$ cat src/rtl/cla_pkg.sv
// Shared constants and state encoding for the nibble-serial CLA sequencer.
package cla_pkg;
   localparam int NIB_W = 4;

   typedef enum logic [1:0] {
      IDLE,
      RUN,
      DRAIN,
      DONE
   } state_t;
endpackage

$ cat src/rtl/cla_nibble_seq_ctrl_if.sv
// Operand/result handshake bundle between the operand source and the sequencer.
interface cla_nibble_seq_ctrl_if #(parameter int WIDTH = 16);
   logic             in_valid;
   logic             in_ready;
   logic [WIDTH-1:0] in_a;
   logic [WIDTH-1:0] in_b;
   logic             in_cin;
   logic             out_valid;
   logic             out_ready;
   logic [WIDTH-1:0] out_sum;
   logic             out_cout;

   modport master (
      output in_valid, in_a, in_b, in_cin, out_ready,
      input  in_ready, out_valid, out_sum, out_cout
   );

   modport slave (
      input  in_valid, in_a, in_b, in_cin, out_ready,
      output in_ready, out_valid, out_sum, out_cout
   );
endinterface

$ cat src/rtl/cla_nibble_seq_ctrl.sv
// WIDTH-bit adder built by feeding one nibble per clock through an external registered CLA.
//
//   state | meaning
//   IDLE  | in_ready high, waiting for operands
//   RUN   | feeding nibble idx to the adder, collecting nibble idx-1
//   DRAIN | collecting the top nibble and final carry
//   DONE  | out_valid high until out_ready
module cla_nibble_seq_ctrl
   import cla_pkg::*;
#(
   parameter int WIDTH = 16
) (
   input  logic                  clk,
   input  logic                  rst_n,
   cla_nibble_seq_ctrl_if.slave  bus,
   output logic [NIB_W-1:0]      add_a,
   output logic [NIB_W-1:0]      add_b,
   output logic                  add_cin,
   input  logic [NIB_W-1:0]      add_sum,
   input  logic                  add_cout
);
   localparam int NUM_NIB = WIDTH / NIB_W;
   localparam int IDX_W   = (NUM_NIB > 1) ? $clog2(NUM_NIB) : 1;
   localparam logic [IDX_W-1:0] LAST_IDX = IDX_W'(NUM_NIB - 1);

   if (WIDTH < NIB_W || (WIDTH % NIB_W) != 0) begin : g_width_check
      $error("cla_nibble_seq_ctrl: WIDTH must be a multiple of 4 and >= 4");
   end

   state_t                 state;
   logic [IDX_W-1:0]       idx;
   logic [WIDTH-1:0]       a_q;
   logic [WIDTH-1:0]       b_q;
   logic [WIDTH-1:0]       sum_q;
   logic                   cout_q;
   logic                   cin_q;
   logic                   chain_q;
   logic                   in_ready_q;
   logic                   out_valid_q;

   logic [WIDTH-1:0]       a_next;
   logic [WIDTH-1:0]       b_next;
   logic [WIDTH+NIB_W-1:0] sum_cat;
   logic [WIDTH-1:0]       sum_shift;

   // Operands shift down a nibble per pass; result nibbles enter from the top.
   assign a_next    = a_q >> NIB_W;
   assign b_next    = b_q >> NIB_W;
   assign sum_cat   = {add_sum, sum_q};
   assign sum_shift = sum_cat[WIDTH+NIB_W-1:NIB_W];

   // After nibble 0 the carry comes straight from the adder's registered cout.
   assign add_cin = chain_q ? add_cout : cin_q;

   assign bus.in_ready  = in_ready_q;
   assign bus.out_valid = out_valid_q;
   assign bus.out_sum   = sum_q;
   assign bus.out_cout  = cout_q;

   always_ff @(posedge clk or negedge rst_n) begin
      if (!rst_n) begin
         state       <= IDLE;
         idx         <= '0;
         a_q         <= '0;
         b_q         <= '0;
         sum_q       <= '0;
         cout_q      <= 1'b0;
         cin_q       <= 1'b0;
         chain_q     <= 1'b0;
         in_ready_q  <= 1'b1;
         out_valid_q <= 1'b0;
         add_a       <= '0;
         add_b       <= '0;
      end else begin
         case (state)
            IDLE: begin
               if (bus.in_valid) begin
                  a_q        <= bus.in_a;
                  b_q        <= bus.in_b;
                  add_a      <= bus.in_a[NIB_W-1:0];
                  add_b      <= bus.in_b[NIB_W-1:0];
                  cin_q      <= bus.in_cin;
                  chain_q    <= 1'b0;
                  idx        <= '0;
                  in_ready_q <= 1'b0;
                  state      <= RUN;
               end
            end
            RUN: begin
               if (idx != '0) begin
                  sum_q <= sum_shift;
               end
               cin_q <= 1'b0;
               if (idx == LAST_IDX) begin
                  add_a   <= '0;
                  add_b   <= '0;
                  chain_q <= 1'b0;
                  state   <= DRAIN;
               end else begin
                  idx     <= idx + 1'b1;
                  a_q     <= a_next;
                  b_q     <= b_next;
                  add_a   <= a_next[NIB_W-1:0];
                  add_b   <= b_next[NIB_W-1:0];
                  chain_q <= 1'b1;
               end
            end
            DRAIN: begin
               sum_q       <= sum_shift;
               cout_q      <= add_cout;
               idx         <= '0;
               out_valid_q <= 1'b1;
               state       <= DONE;
            end
            DONE: begin
               if (bus.out_ready) begin
                  out_valid_q <= 1'b0;
                  in_ready_q  <= 1'b1;
                  state       <= IDLE;
               end
            end
            default: state <= IDLE;
         endcase
      end
   end
endmodule

$ cat src/flat_wrapper.sv
// flat-port wrapper written by rule: the top's interface ports become plain ports
module cla_nibble_seq_ctrl_flat import cla_pkg::*;
#(
   parameter int WIDTH = 16
)
  (clk, rst_n, add_a, add_b, add_cin, add_sum, add_cout, bus_in_valid, bus_in_a, bus_in_b, bus_in_cin, bus_out_ready, bus_in_ready, bus_out_valid, bus_out_sum, bus_out_cout);
  cla_nibble_seq_ctrl_if #(.WIDTH(WIDTH)) bus_i ();
  input  logic clk;
  input  logic rst_n;
  output logic [NIB_W-1:0] add_a;
  output logic [NIB_W-1:0] add_b;
  output logic add_cin;
  input  logic [NIB_W-1:0] add_sum;
  input  logic add_cout;
  input wire logic [$bits(bus_i.in_valid)-1:0] bus_in_valid;
  input wire logic [$bits(bus_i.in_a)-1:0] bus_in_a;
  input wire logic [$bits(bus_i.in_b)-1:0] bus_in_b;
  input wire logic [$bits(bus_i.in_cin)-1:0] bus_in_cin;
  input wire logic [$bits(bus_i.out_ready)-1:0] bus_out_ready;
  output wire logic [$bits(bus_i.in_ready)-1:0] bus_in_ready;
  output wire logic [$bits(bus_i.out_valid)-1:0] bus_out_valid;
  output wire logic [$bits(bus_i.out_sum)-1:0] bus_out_sum;
  output wire logic [$bits(bus_i.out_cout)-1:0] bus_out_cout;
  assign bus_i.in_valid = bus_in_valid;
  assign bus_i.in_a = bus_in_a;
  assign bus_i.in_b = bus_in_b;
  assign bus_i.in_cin = bus_in_cin;
  assign bus_i.out_ready = bus_out_ready;
  assign bus_in_ready = bus_i.in_ready;
  assign bus_out_valid = bus_i.out_valid;
  assign bus_out_sum = bus_i.out_sum;
  assign bus_out_cout = bus_i.out_cout;
  cla_nibble_seq_ctrl #(.WIDTH(WIDTH)) u_core (.clk(clk), .rst_n(rst_n), .bus(bus_i), .add_a(add_a), .add_b(add_b), .add_cin(add_cin), .add_sum(add_sum), .add_cout(add_cout));
endmodule
$ cat config.mk
export PLATFORM = ihp-sg13g2
export DESIGN_NAME = cla_nibble_seq_ctrl_flat
export DESIGN_NICKNAME = d
export VERILOG_FILES = /design/src/rtl/cla_pkg.sv /design/src/rtl/cla_nibble_seq_ctrl_if.sv /design/src/rtl/cla_nibble_seq_ctrl.sv /design/src/flat_wrapper.sv
export SDC_FILE = /design/constraint.sdc
export NUM_CORES = 1
export LEC_CHECK = 0
export ABC_AREA = 1
export ABC_CLOCK_PERIOD_IN_PS = 2350
export BUFFER_PORTS_ARGS = -buffer_cell sg13g2_buf_1
export CORE_ASPECT_RATIO = 0.5
export CORE_UTILIZATION = 59
export DETAILED_ROUTE_END_ITERATION = 12
export PLACE_DENSITY = 0.94
export SYNTH_ARGS = -nofsm -noshare
export SYNTH_HDL_FRONTEND = slang
export SYNTH_SLANG_ARGS = --single-unit
$ cat constraint.sdc
create_clock -name clk -period 2.35 [get_ports clk]
set_clock_uncertainty 0.1 [all_clocks]
set_input_delay 0.3525 -clock clk [delete_from_list [all_inputs] [get_ports clk]]
set_output_delay 0.3525 -clock clk [all_outputs]
set_load 0.05 [all_outputs]
-- After elaboration in Yosys (flattened, before gate mapping)
Cells that the tools add are included.
- $add $sub $neg: 1
- reductions and logical operators: 14
- equality and inequality tests: 9
- muxes and demuxes: 31
- operator list (operator ; number):
    one-hot mux 16 bit (2 select lines) ; 3
    2-to-1 mux 16 bit ; 5
    2-to-1 mux 4 bit ; 4
    one-hot mux 4 bit (2 select lines) ; 2
    AND reduction 3 bit ; 4
    2-to-1 mux 2 bit ; 5
    nonzero test 2 bit ; 5
    one-hot mux 1 bit (2 select lines) ; 4
    one-hot mux 2 bit (4 select lines) ; 1
    == test 2 bit (second input constant) ; 3
    2-to-1 mux 1 bit ; 6
    inequality test 2 bit (second input constant) ; 3
    one-hot mux 2 bit (3 select lines) ; 1
    AND reduction 2 bit ; 3
    inequality test 2 x 1 -> 1 bit (second input constant) ; 2
    nonzero test 3 bit ; 1
    adder 2 x 1 -> 2 bit (second input constant) ; 1
    == test 2 x 1 -> 1 bit (second input constant) ; 1
    zero test 2 bit ; 1
- flip-flop bits (word level): 65
- word-level logic and storage cells: 67

-- Longest topological paths before layout
Gate-level depths: netlist of the first run.
- word-level depth: 3
- depth in mapped cells: 9
- depth with buffers taken out: 7

-- Worst setup path after synthesis of the first run
Ideal clock, no wire load.
- path type: input to output
- start point: input port add_cout
- end point: output port add_cin
- path slack: 1.185 ns
- cell stages on the path: 2
- data required time: 1.898 ns
- data arrival time: 0.712 ns
- buffers on the path: 0
- path through: inv_1 > a21oi_1
- word-level cells in the longest chain between the ends: 1
- ends and longest elaborated chain (element ; line ; source):
    start, declared ; flat_wrapper.sv:14 ; input logic add_cout;
    2-to-1 mux 1 bit ; cla_nibble_seq_ctrl.sv:53 ; assign add_cin = chain_q ? add_cout : cin_q;
    end, declared ; flat_wrapper.sv:12 ; output logic add_cin;
No other way between the ends.

-- Worst setup path after layout of the first run
- start point: register u_core.state[0]
- end point: register u_core.a_q[6]
- word-level cells in the longest chain between the ends: 3
- ends and longest elaborated chain (element ; line ; source):
    start, declared ; cla_nibble_seq_ctrl.sv:30 ; state_t state;
    start signal, assigned ; cla_nibble_seq_ctrl.sv:62 ; state <= IDLE;
    start signal, assigned ; cla_nibble_seq_ctrl.sv:86 ; state <= RUN;
    start signal, assigned ; cla_nibble_seq_ctrl.sv:98 ; state <= DRAIN;
    == test 2 x 1 -> 1 bit / zero test 2 bit (equally long branches) ; cla_nibble_seq_ctrl.sv:75 ; case (state)
    inequality test 2 bit (no line) / nonzero test 2 bit (equally long branches) ; -- ;
    AND reduction 3 bit (no line) ; -- ;
    end signal, assigned ; cla_nibble_seq_ctrl.sv:78 ; a_q <= bus.in_a;
    end signal, assigned ; cla_nibble_seq_ctrl.sv:101 ; a_q <= a_next;
    end, declared ; cla_nibble_seq_ctrl.sv:32 ; logic [WIDTH-1:0] a_q;
Several ways; a longest one is shown, not always the timed one.
A chain may end at the register's enable or synchronous reset.

==> flow_metrics.tcl, run 1 <==
set metrics [dict create \
    cpPeakStageDelay_ps 320 \
    htree_levels 4 \
    fanout_violations 1 \
    core_um2 8480 \
    syn_nets 369 \
    required_ps 2450 \
    cp_slowest_cell "dfrbpq_1" \
    regArea_um2 2790 \
    leakagePower_nw 194 \
    via_per_inst 5.24 \
    clk_pin_slew_ps 30 \
    synth_mux_area_share_pct 0 \
    vias 2279 \
    start_util_pct 61.0 \
    die_area_um2 16900 \
    violations "fanout limit" \
    yosysMostFrequentCell "nand2_1" \
    yosys.area_share.simple_pct 24.8 \
    ir_drop_uv 5920 \
    tap_cells 0 \
    crit_type "reg -> reg" \
    synthFlopType "dfrbpq_1" \
    synth_comb_area_leader "simple AND/OR/NAND/NOR gates" \
    maxCapViolCount 0 \
    wire_per_inst_um 19.8 \
    first_pass_iters 4 \
    grt_max_degree 17 \
    hold_class "in -> reg" \
    drtIter0Drc 135 \
    status "finished with violations" \
    cp_common_cell "buf_1" \
    dp_hpwl_mm 6.66 \
    path_delay_family "buffers and inverters" \
    yosysTopAreaCellShare_pct 54.0 \
    slew_viol_final 0 \
    fillers 393 \
    io_buffer_count 69 \
    clockRootBuffer "buf_4" \
    cts_resized 0 \
    worstMarginPinSlew_ps 532 \
    gr-total-overflow 0 \
    rsz0062_at_grt "false" \
    totalWireLength_mm 8.61 \
    cp-start-kind "flip-flop" \
    arrival_ps 1650 \
    cp_cell_sequence "inv_8 > nor2_2 > nand2_2 > nand2_2 > buf_1 > buf_1 > inv_8 > buf_1 > nand2_1 > nand2_1" \
    relSlewSlack_pct 78.8 \
    drive_above_1_share_pct 12.6 \
    ant_nets 0 \
    ys_seq_area_share_pct 54.0 \
    final.setup.tns_ps 0 \
    cts_tree "built" \
    setup_violations 0 \
    clk_latency_ps 320 \
    post-cts-setup-buffers 0 \
    gp_congestion 0.505 \
    syn2layout_area_growth_pct 16.2 \
    grt_pass1_wl_mm 14.1 \
    synth_area_per_cell_um2 15.8 \
    yosys_warnings 1 \
    max_freq_mhz 644 \
    cts_inserted_buffers 17 \
    period_share_pct 66.0 \
    grt_pass1_vias 2308 \
    cts.sinks 57 \
    powerDensity_nw_per_um2 745 \
    num_antenna_cells 0 \
    cp_max_fo 8 \
    multi_input_area_um2 1800 \
    synth_area_um2 5170 \
    remaining_drc_errors 0 \
    final_cells 435 \
    hold_violations 0 \
    fin_nets 472 \
    synth_cell_types 18 \
    dp.cells 411 \
    synth_seq_cells 57 \
    synth_cells 327 \
    synth_area_leaders "dfrbpq_1, nand2_1, o21ai_1, nand2_2, inv_1" \
    rows 17 \
    synth_xor_area_share_pct 0 \
    io_pins 70 \
    dieHeight_um 101 \
    max-clock-path-buffers 2 \
    antenna_found_initial 0 \
    cp_num_buf_inv 5 \
    synth_top_area_cell "dfrbpq_1" \
    synth_compound_area_share_pct 10.0 \
    min_period_ps 1550 \
    grtUsageTotal_pct 7.26 \
    yosys-top-cells-count "nand2_1, dfrbpq_1, o21ai_1" \
    holdBufCountCts 0 \
    crit_path_end_kind "flip-flop" \
    die_w_um 167 \
]
==> stage by stage <==
stage | hold slack, ps | utilization [%] | worst slack [ps] | instance area (um2) | total power [mW]
after floorplan | 165 | - | 1190 | 5170 | 3.52
after detailed placement | 183 | 65.8 | 826 | 5580 | 3.68
after CTS | 77.9 | 70.8 | 814 | 6010 | 4.50
after global routing | 72.8 | 70.8 | 665 | 6010 | 4.74
after global placement | 180 | 65.8 | 896 | 5580 | 3.63
final | 90.0 | 70.8 | 798 | 6010 | 4.48
==> report_power, final <==
| group | switching, mW | internal (mW) |
|---|---|---|
| clock | 0.279 | 0.520 |
| combinational | 1.09 | 0.449 |
| sequential | 0.176 | 1.96 |
==> worst paths after layout <==
kind / startpoint / end / slack (ps) / depth (start not counted)
min: bus_in_a[15] / u_core.a_q[15] / 90 / 3
max in group asynchronous: rst_n / u_core.a_q[14] / 1420 / 3
min reg2reg: u_core.bus.out_valid / u_core.bus.out_valid / 190 / 2
max: u_core.state[0] / u_core.a_q[6] / 800 / 10
max reg2reg: u_core.state[0] / u_core.a_q[6] / 800 / 10
min in group asynchronous: rst_n / u_core.bus.out_sum[4] / 220 / 1
==> kinds of logic (layout without fill, tap and decap cells) <==
kind of cell           count (synthesis)  in the layout
AND/OR/NAND/NOR                      153            153
flip-flops                            57             57
AO/OA/AOI/OAI                         57             57
buffers and inverters                 60            168
==> per-layer routing <==
metal   vias to the layer above  track usage [%]  routed length (um)  part of all wire [%]
Metal1                     1266                -                   -                     -
Metal2                      978             19.1                4860                    56
Metal3                       35             10.9                3580                    42
Metal4                        0                0                 170                   2.0
Metal5                        -                0                   0                     0
==> placed cells by master, fill, tap and decap left out, drive strengths merged <==
cell and n:
a21oi 10, buf 115, dfrbpq 57, inv 53
nand2 117, nand2b 1, nand3 11, nor2 13
nor2b 9, nor3 2, o21ai 47
==> sequential cells by signal, indices dropped and copies added (netlist names) <==
signal and cells:
u_core.bus.out_sum 16, u_core.a_q 12, u_core.b_q 12, u_core.add_a 4, u_core.add_b 4, u_core.idx 2, u_core.state 2, u_core.bus.in_ready 1
u_core.bus.out_cout 1, u_core.bus.out_valid 1, u_core.chain_q 1, u_core.cin_q 1
==> worst min-delay path, cell delays in order <==
cell and delay [ps]:
buf_1 50, nand2_1 40, o21ai_1 40
==> cell type report <==
class	instances	area share [%]
inverter	46	4.59
sequential	57	46.5
clock buffer	17	6.52
multi-input combinational	210	30.0
timing repair buffer	98	11.8
clock inverter	7	0.634
(Power assumes the default switching activity.)
==> run 2, diff against run 1 <==
--- a/config.mk
+++ b/config.mk
@@ -6,12 +6,12 @@
 export NUM_CORES = 1
 export LEC_CHECK = 0
 export ABC_AREA = 1
-export ABC_CLOCK_PERIOD_IN_PS = 2350
+export ABC_CLOCK_PERIOD_IN_PS = 1450
 export BUFFER_PORTS_ARGS = -buffer_cell sg13g2_buf_1
 export CORE_ASPECT_RATIO = 0.5
-export CORE_UTILIZATION = 59
+export CORE_UTILIZATION = 54
 export DETAILED_ROUTE_END_ITERATION = 12
-export PLACE_DENSITY = 0.94
+export PLACE_DENSITY = 0.87
 export SYNTH_ARGS = -nofsm -noshare
 export SYNTH_HDL_FRONTEND = slang
 export SYNTH_SLANG_ARGS = --single-unit
==> constraint.sdc (replaced) <==
create_clock -name clk -period 1.45 [get_ports clk]
set_clock_uncertainty 0.1 [all_clocks]
set_input_delay 0.2175 -clock clk [delete_from_list [all_inputs] [get_ports clk]]
set_output_delay 0.2175 -clock clk [all_outputs]
set_load 0.05 [all_outputs]
==> flow_metrics.tcl, run 2 (synthesis results as in run 1) <==
set metrics [dict create \
    hold_ws_ps 33.0 \
    dp.cells 413 \
    arrival_ps 1010 \
    grt_max_degree 17 \
    largest_reg_flops 16 \
    tap_cells 0 \
    hold_violations 0 \
    ant_nets 0 \
    setup_slack_ps 126 \
    dp_hpwl_mm 7.26 \
    ir_drop_uv 26700 \
    violations "fanout limit" \
    maxCapViolCount 0 \
    status "finished with violations" \
    htree_levels 4 \
    grt_pass1_wl_mm 15.5 \
    rows 17 \
    placed_area_um2 5620 \
    setup_violations 0 \
    totalWireLength_mm 9.32 \
    grt_pass1_vias 2457 \
    vias 2425 \
    start_util_pct 58.4 \
    first_pass_iters 4 \
    wire_per_inst_um 20.7 \
    io_pins 70 \
    worstMarginPinSlew_ps 246 \
    final_area_um2 6280 \
    die_w_um 173 \
    via_per_inst 5.38 \
    cp-start-kind "input pin" \
    cts_tree "built" \
    period_share_pct 91.3 \
    regArea_um2 2790 \
    clk_pin_slew_ps 30 \
    fanout_violations 1 \
    drtIter0Drc 172 \
    relSlewSlack_pct 90.2 \
    fillers 392 \
    max-clock-path-buffers 2 \
    clk_latency_ps 330 \
    drive_above_1_share_pct 13.5 \
    grtUsageTotal_pct 7.67 \
    final.setup.tns_ps 0 \
    leakagePower_nw 210 \
    fin_nets 488 \
    cp_max_fo 2 \
    core_um2 8850 \
    layout_common_cells "buf_1, nand2_1, dfrbpq_1" \
    powerDensity_nw_per_um2 1170 \
    final_cells 451 \
    min_period_ps 1320 \
    max_freq_mhz 756 \
    io_buffer_count 69 \
    crit_type "in -> out" \
    crit_path_end_kind "output pin" \
    cts.sinks 57 \
    slew_viol_final 0 \
    post-cts-setup-buffers 0 \
    required_ps 1130 \
    dieHeight_um 104 \
    num_antenna_cells 0 \
    remaining_drc_errors 0 \
    die_area_um2 18100 \
    pre_cts_ws_ps 164 \
    syn2layout_area_growth_pct 21.4 \
    gr-total-overflow 0 \
    final_common_cell "buf_1" \
    hold_class "in -> reg" \
    multi_input_area_um2 1800 \
    rsz0062_at_grt "false" \
    clockRootBuffer "buf_4" \
    antenna_found_initial 0 \
    gp_congestion 0.506 \
    cts_inserted_buffers 17 \
]
[run 2: final timing paths]
path / start / end / slack, ps / cells after the start
max: add_cout / add_cin / 130 / 5
min: bus_in_a[8] / u_core.a_q[8] / 30 / 5
max reg2reg: u_core.state[0] / u_core.b_q[13] / 130 / 7
min reg2reg: u_core.bus.out_valid / u_core.bus.out_valid / 190 / 2
max in group asynchronous: rst_n / u_core.bus.out_sum[9] / 820 / 3
min in group asynchronous: rst_n / u_core.a_q[13] / 60 / 1
[run 2: per-layer routing]
metal | track usage, % | up-vias | wire (um)
Metal2 | 20.7 | 1066 | 5200
Metal3 | 11.2 | 50 | 3830
Metal5 | 0 | - | 0
Metal1 | - | 1309 | -
Metal4 | 0.0259 | 0 | 295
[run 2: repair_timing]
action | 4_1_cts | 5_1_grt
hold buffers | 14 | 0
resized for setup | 0 | 0
hold endpoints to repair | 14 | 0
[run 2: cell type report]
type                    count  area share, %
repair buffers            114           15.6
clock inverters             7          0.607
clock buffers              17           6.24
flip-flops and latches     57           44.5
multi-input cells         210           28.7
inverters                  46           4.39
[run 2: power by group]
group / switching (mW) / internal [mW]
Clock: 0.453 / 0.843
Combinational: 1.81 / 0.763
Sequential: 0.292 / 3.17
Total: 2.55 / 4.78
[run 2: worst max-delay path: stages]
cell and delay [ps]:
dlygate4sd3_1 350, buf_1 70, inv_1 40, a21oi_1 100, buf_1 230
[run 2: metrics by stage]
stage                     power, mW  utilization [%]
after CTS                      7.36             70.9
final                          7.33             70.9
after detailed placement       6.01             63.5
after global routing           7.79             70.9
after floorplan                5.70                -
after global placement         5.89             63.5
==> run 3, diff against run 2 <==
--- a/config.mk
+++ b/config.mk
@@ -6,12 +6,13 @@
 export NUM_CORES = 1
 export LEC_CHECK = 0
 export ABC_AREA = 1
-export ABC_CLOCK_PERIOD_IN_PS = 1450
+export ABC_CLOCK_PERIOD_IN_PS = 1150
 export BUFFER_PORTS_ARGS = -buffer_cell sg13g2_buf_1
 export CORE_ASPECT_RATIO = 0.5
-export CORE_UTILIZATION = 54
+export CORE_MARGIN = 20
+export CORE_UTILIZATION = 49
 export DETAILED_ROUTE_END_ITERATION = 12
-export PLACE_DENSITY = 0.87
+export PLACE_DENSITY = 0.83
 export SYNTH_ARGS = -nofsm -noshare
 export SYNTH_HDL_FRONTEND = slang
 export SYNTH_SLANG_ARGS = --single-unit
==> constraint.sdc (replaced) <==
create_clock -name clk -period 1.15 [get_ports clk]
set_clock_uncertainty 0.1 [all_clocks]
set_input_delay 0.1725 -clock clk [delete_from_list [all_inputs] [get_ports clk]]
set_output_delay 0.1725 -clock clk [all_outputs]
set_load 0.05 [all_outputs]
==> flow_metrics.tcl, run 3 (synthesis results as in run 1) <==
set metrics [dict create \
    status "finished with violations" \
    violations "fanout limit" \
    ir_drop_uv 24400 \
    max-clock-path-buffers 2 \
    gr-total-overflow 0 \
    io_pins 70 \
    fanout_violations 1 \
    core_um2 9860 \
    drtIter0Drc 106 \
    grtUsageTotal_pct 6.58 \
    antenna_found_initial 0 \
    io_buffer_count 69 \
    syn2layout_area_growth_pct 31.0 \
    clkPwrFrac_pct 26.6 \
    clockRootBuffer "buf_8" \
    dp.cells 418 \
    required_ps 1220 \
    final_cells 457 \
    relSlewSlack_pct 90.5 \
    cts_tree "built" \
    p_comb_share_pct 32.8 \
    worstMarginPinSlew_ps 238 \
    largest_reg_flops 16 \
    wire_per_inst_um 20.9 \
    via_per_inst 5.13 \
    final_common_cell "buf_1" \
    ant_nets 0 \
    cp_num_buf_inv 2 \
    placed_area_um2 5720 \
    clk_pin_slew_ps 30 \
    cp-start-kind "flip-flop" \
    grt_pass1_vias 2469 \
    grt_pass1_wl_mm 15.4 \
    slew_viol_final 0 \
    cp_slowest_cell "dfrbpq_2" \
    drive_above_1_share_pct 16.4 \
    seq_power_share_pct 40.6 \
    powerDensity_nw_per_um2 1580 \
    grt_max_degree 17 \
    dieHeight_um 113 \
    cts_inserted_buffers 17 \
    maxCapViolCount 0 \
    p_sw_mw 3.43 \
    path_delay_family "simple AND/OR/NAND/NOR gates" \
    p_sw_share_pct 32.0 \
    rows 18 \
    setup_violations 0 \
    cp_cell_sequence "buf_8 > nor2_2 > nand2_2 > nand2_2 > buf_1 > nand2_1 > nand2_2" \
    layout_common_cells "buf_1, nand2_1, dfrbpq_1" \
    die_w_um 185 \
    leakagePower_nw 248 \
    first_pass_iters 4 \
    fillers 472 \
    dp_hpwl_mm 7.23 \
    cts.sinks 57 \
    gp_congestion 0.534 \
    hold_violations 0 \
    vias 2344 \
    cell_internal_pwr_mw 7.30 \
    max_freq_mhz 932 \
    cpPeakStageDelay_ps 210 \
    cp_common_cell "nand2_2" \
    clk_latency_ps 290 \
    totalWireLength_mm 9.55 \
    crit_type "reg -> reg" \
    die_area_um2 20900 \
    crit_path_end_kind "flip-flop" \
    arrival_ps 1140 \
    start_util_pct 52.4 \
    min_period_ps 1070 \
    fin_nets 494 \
    hold_class "in -> reg" \
    tap_cells 0 \
    final_area_um2 6780 \
    remaining_drc_errors 0 \
    htree_levels 4 \
    cp_max_fo 7 \
    num_antenna_cells 0 \
    period_share_pct 93.3 \
]
==> run 3: changes by cell type in the layout (fill, tap and decap cells not counted), moves of 2 or more <==
| cell | before | now |
|---|---|---|
| buf_16 | 0 | 16 |
| buf_8 | 17 | 7 |
| buf_2 | 5 | 11 |
| buf_1 | 94 | 89 |
| dfrbpq_1 | 57 | 55 |
| dfrbpq_2 | 0 | 2 |
==> run 3: stage by stage <==
| step | util, % | hold slack (ps) | setup WS [ps] | TNS, ps | power [mW] |
|---|---|---|---|---|---|
| floorplan | - | 165 | 143 | 0 | 7.18 |
| global placement | 57.7 | 176 | 49.6 | 0 | 7.64 |
| detailed placement | 58.0 | 182 | -127 | -607 | 7.76 |
| CTS | 68.6 | 17.0 | 24.6 | 0 | 10.8 |
| global route | 68.7 | 35.5 | -3.36 | -6.57 | 11.3 |
| finish | 68.7 | 33.0 | 77.6 | 0 | 10.7 |
==> run 3: final timing paths <==
path / from / end / slack, ps / cells after the start
min: bus_in_b[4] / u_core.b_q[4] / 30 / 5
max in group asynchronous: rst_n / u_core.a_q[14] / 530 / 3
min in group asynchronous: rst_n / u_core.bus.out_sum[3] / 50 / 1
min reg2reg: u_core.bus.out_cout / u_core.bus.out_cout / 190 / 2
max: u_core.state[0] / u_core.a_q[10] / 80 / 7
max reg2reg: u_core.state[0] / u_core.a_q[10] / 80 / 7
==> run 3: cell type report <==
| cell class | instances | area [um2] | share of cell area, % |
|---|---|---|---|
| Multi-Input combinational cell | 210 | 1800 | 26.6 |
| Clock inverter | 7 | 38.1 | 0.562 |
| Inverter | 46 | 278 | 4.10 |
| Timing Repair Buffer | 120 | 1120 | 16.5 |
| Clock buffer | 17 | 749 | 11.1 |
| Sequential cell | 57 | 2800 | 41.3 |
==> run 3: power by group through the flow <==
| stage | registers, mW | logic [mW] | clock network (mW) |
|---|---|---|---|
| 2_1_floorplan | 4.95 | 2.23 | 0 |
| 3_3_place_gp | 4.34 | 3.30 | 0 |
| 3_5_place_dp | 4.36 | 3.40 | 0 |
| 4_1_cts | 4.36 | 3.52 | 2.90 |
| 5_1_grt | 4.42 | 3.90 | 2.99 |
| 6_report | 4.35 | 3.52 | 2.85 |
==> run 3: tightest hold or removal path: cells and delay by family <==
kind | cells | cell delay, ps
simple gates | 3 | 130
buf+inv | 1 | 50
compound gates | 1 | 50
==> run 3: what timing repair did <==
action,CTS,global route
endpoints found under the hold margin,14,0
hold buffers,14,0
pin swaps,1,1
setup buffers,1,0
gates resized for setup,6,4
setup endpoints to repair,10,18
==> run 3: metal layers <==
metal	GRT usage, %	wire length (um)
Metal2	17.1	5270
Metal3	10.1	4190
Metal4	0.0444	99
Metal5	0	0
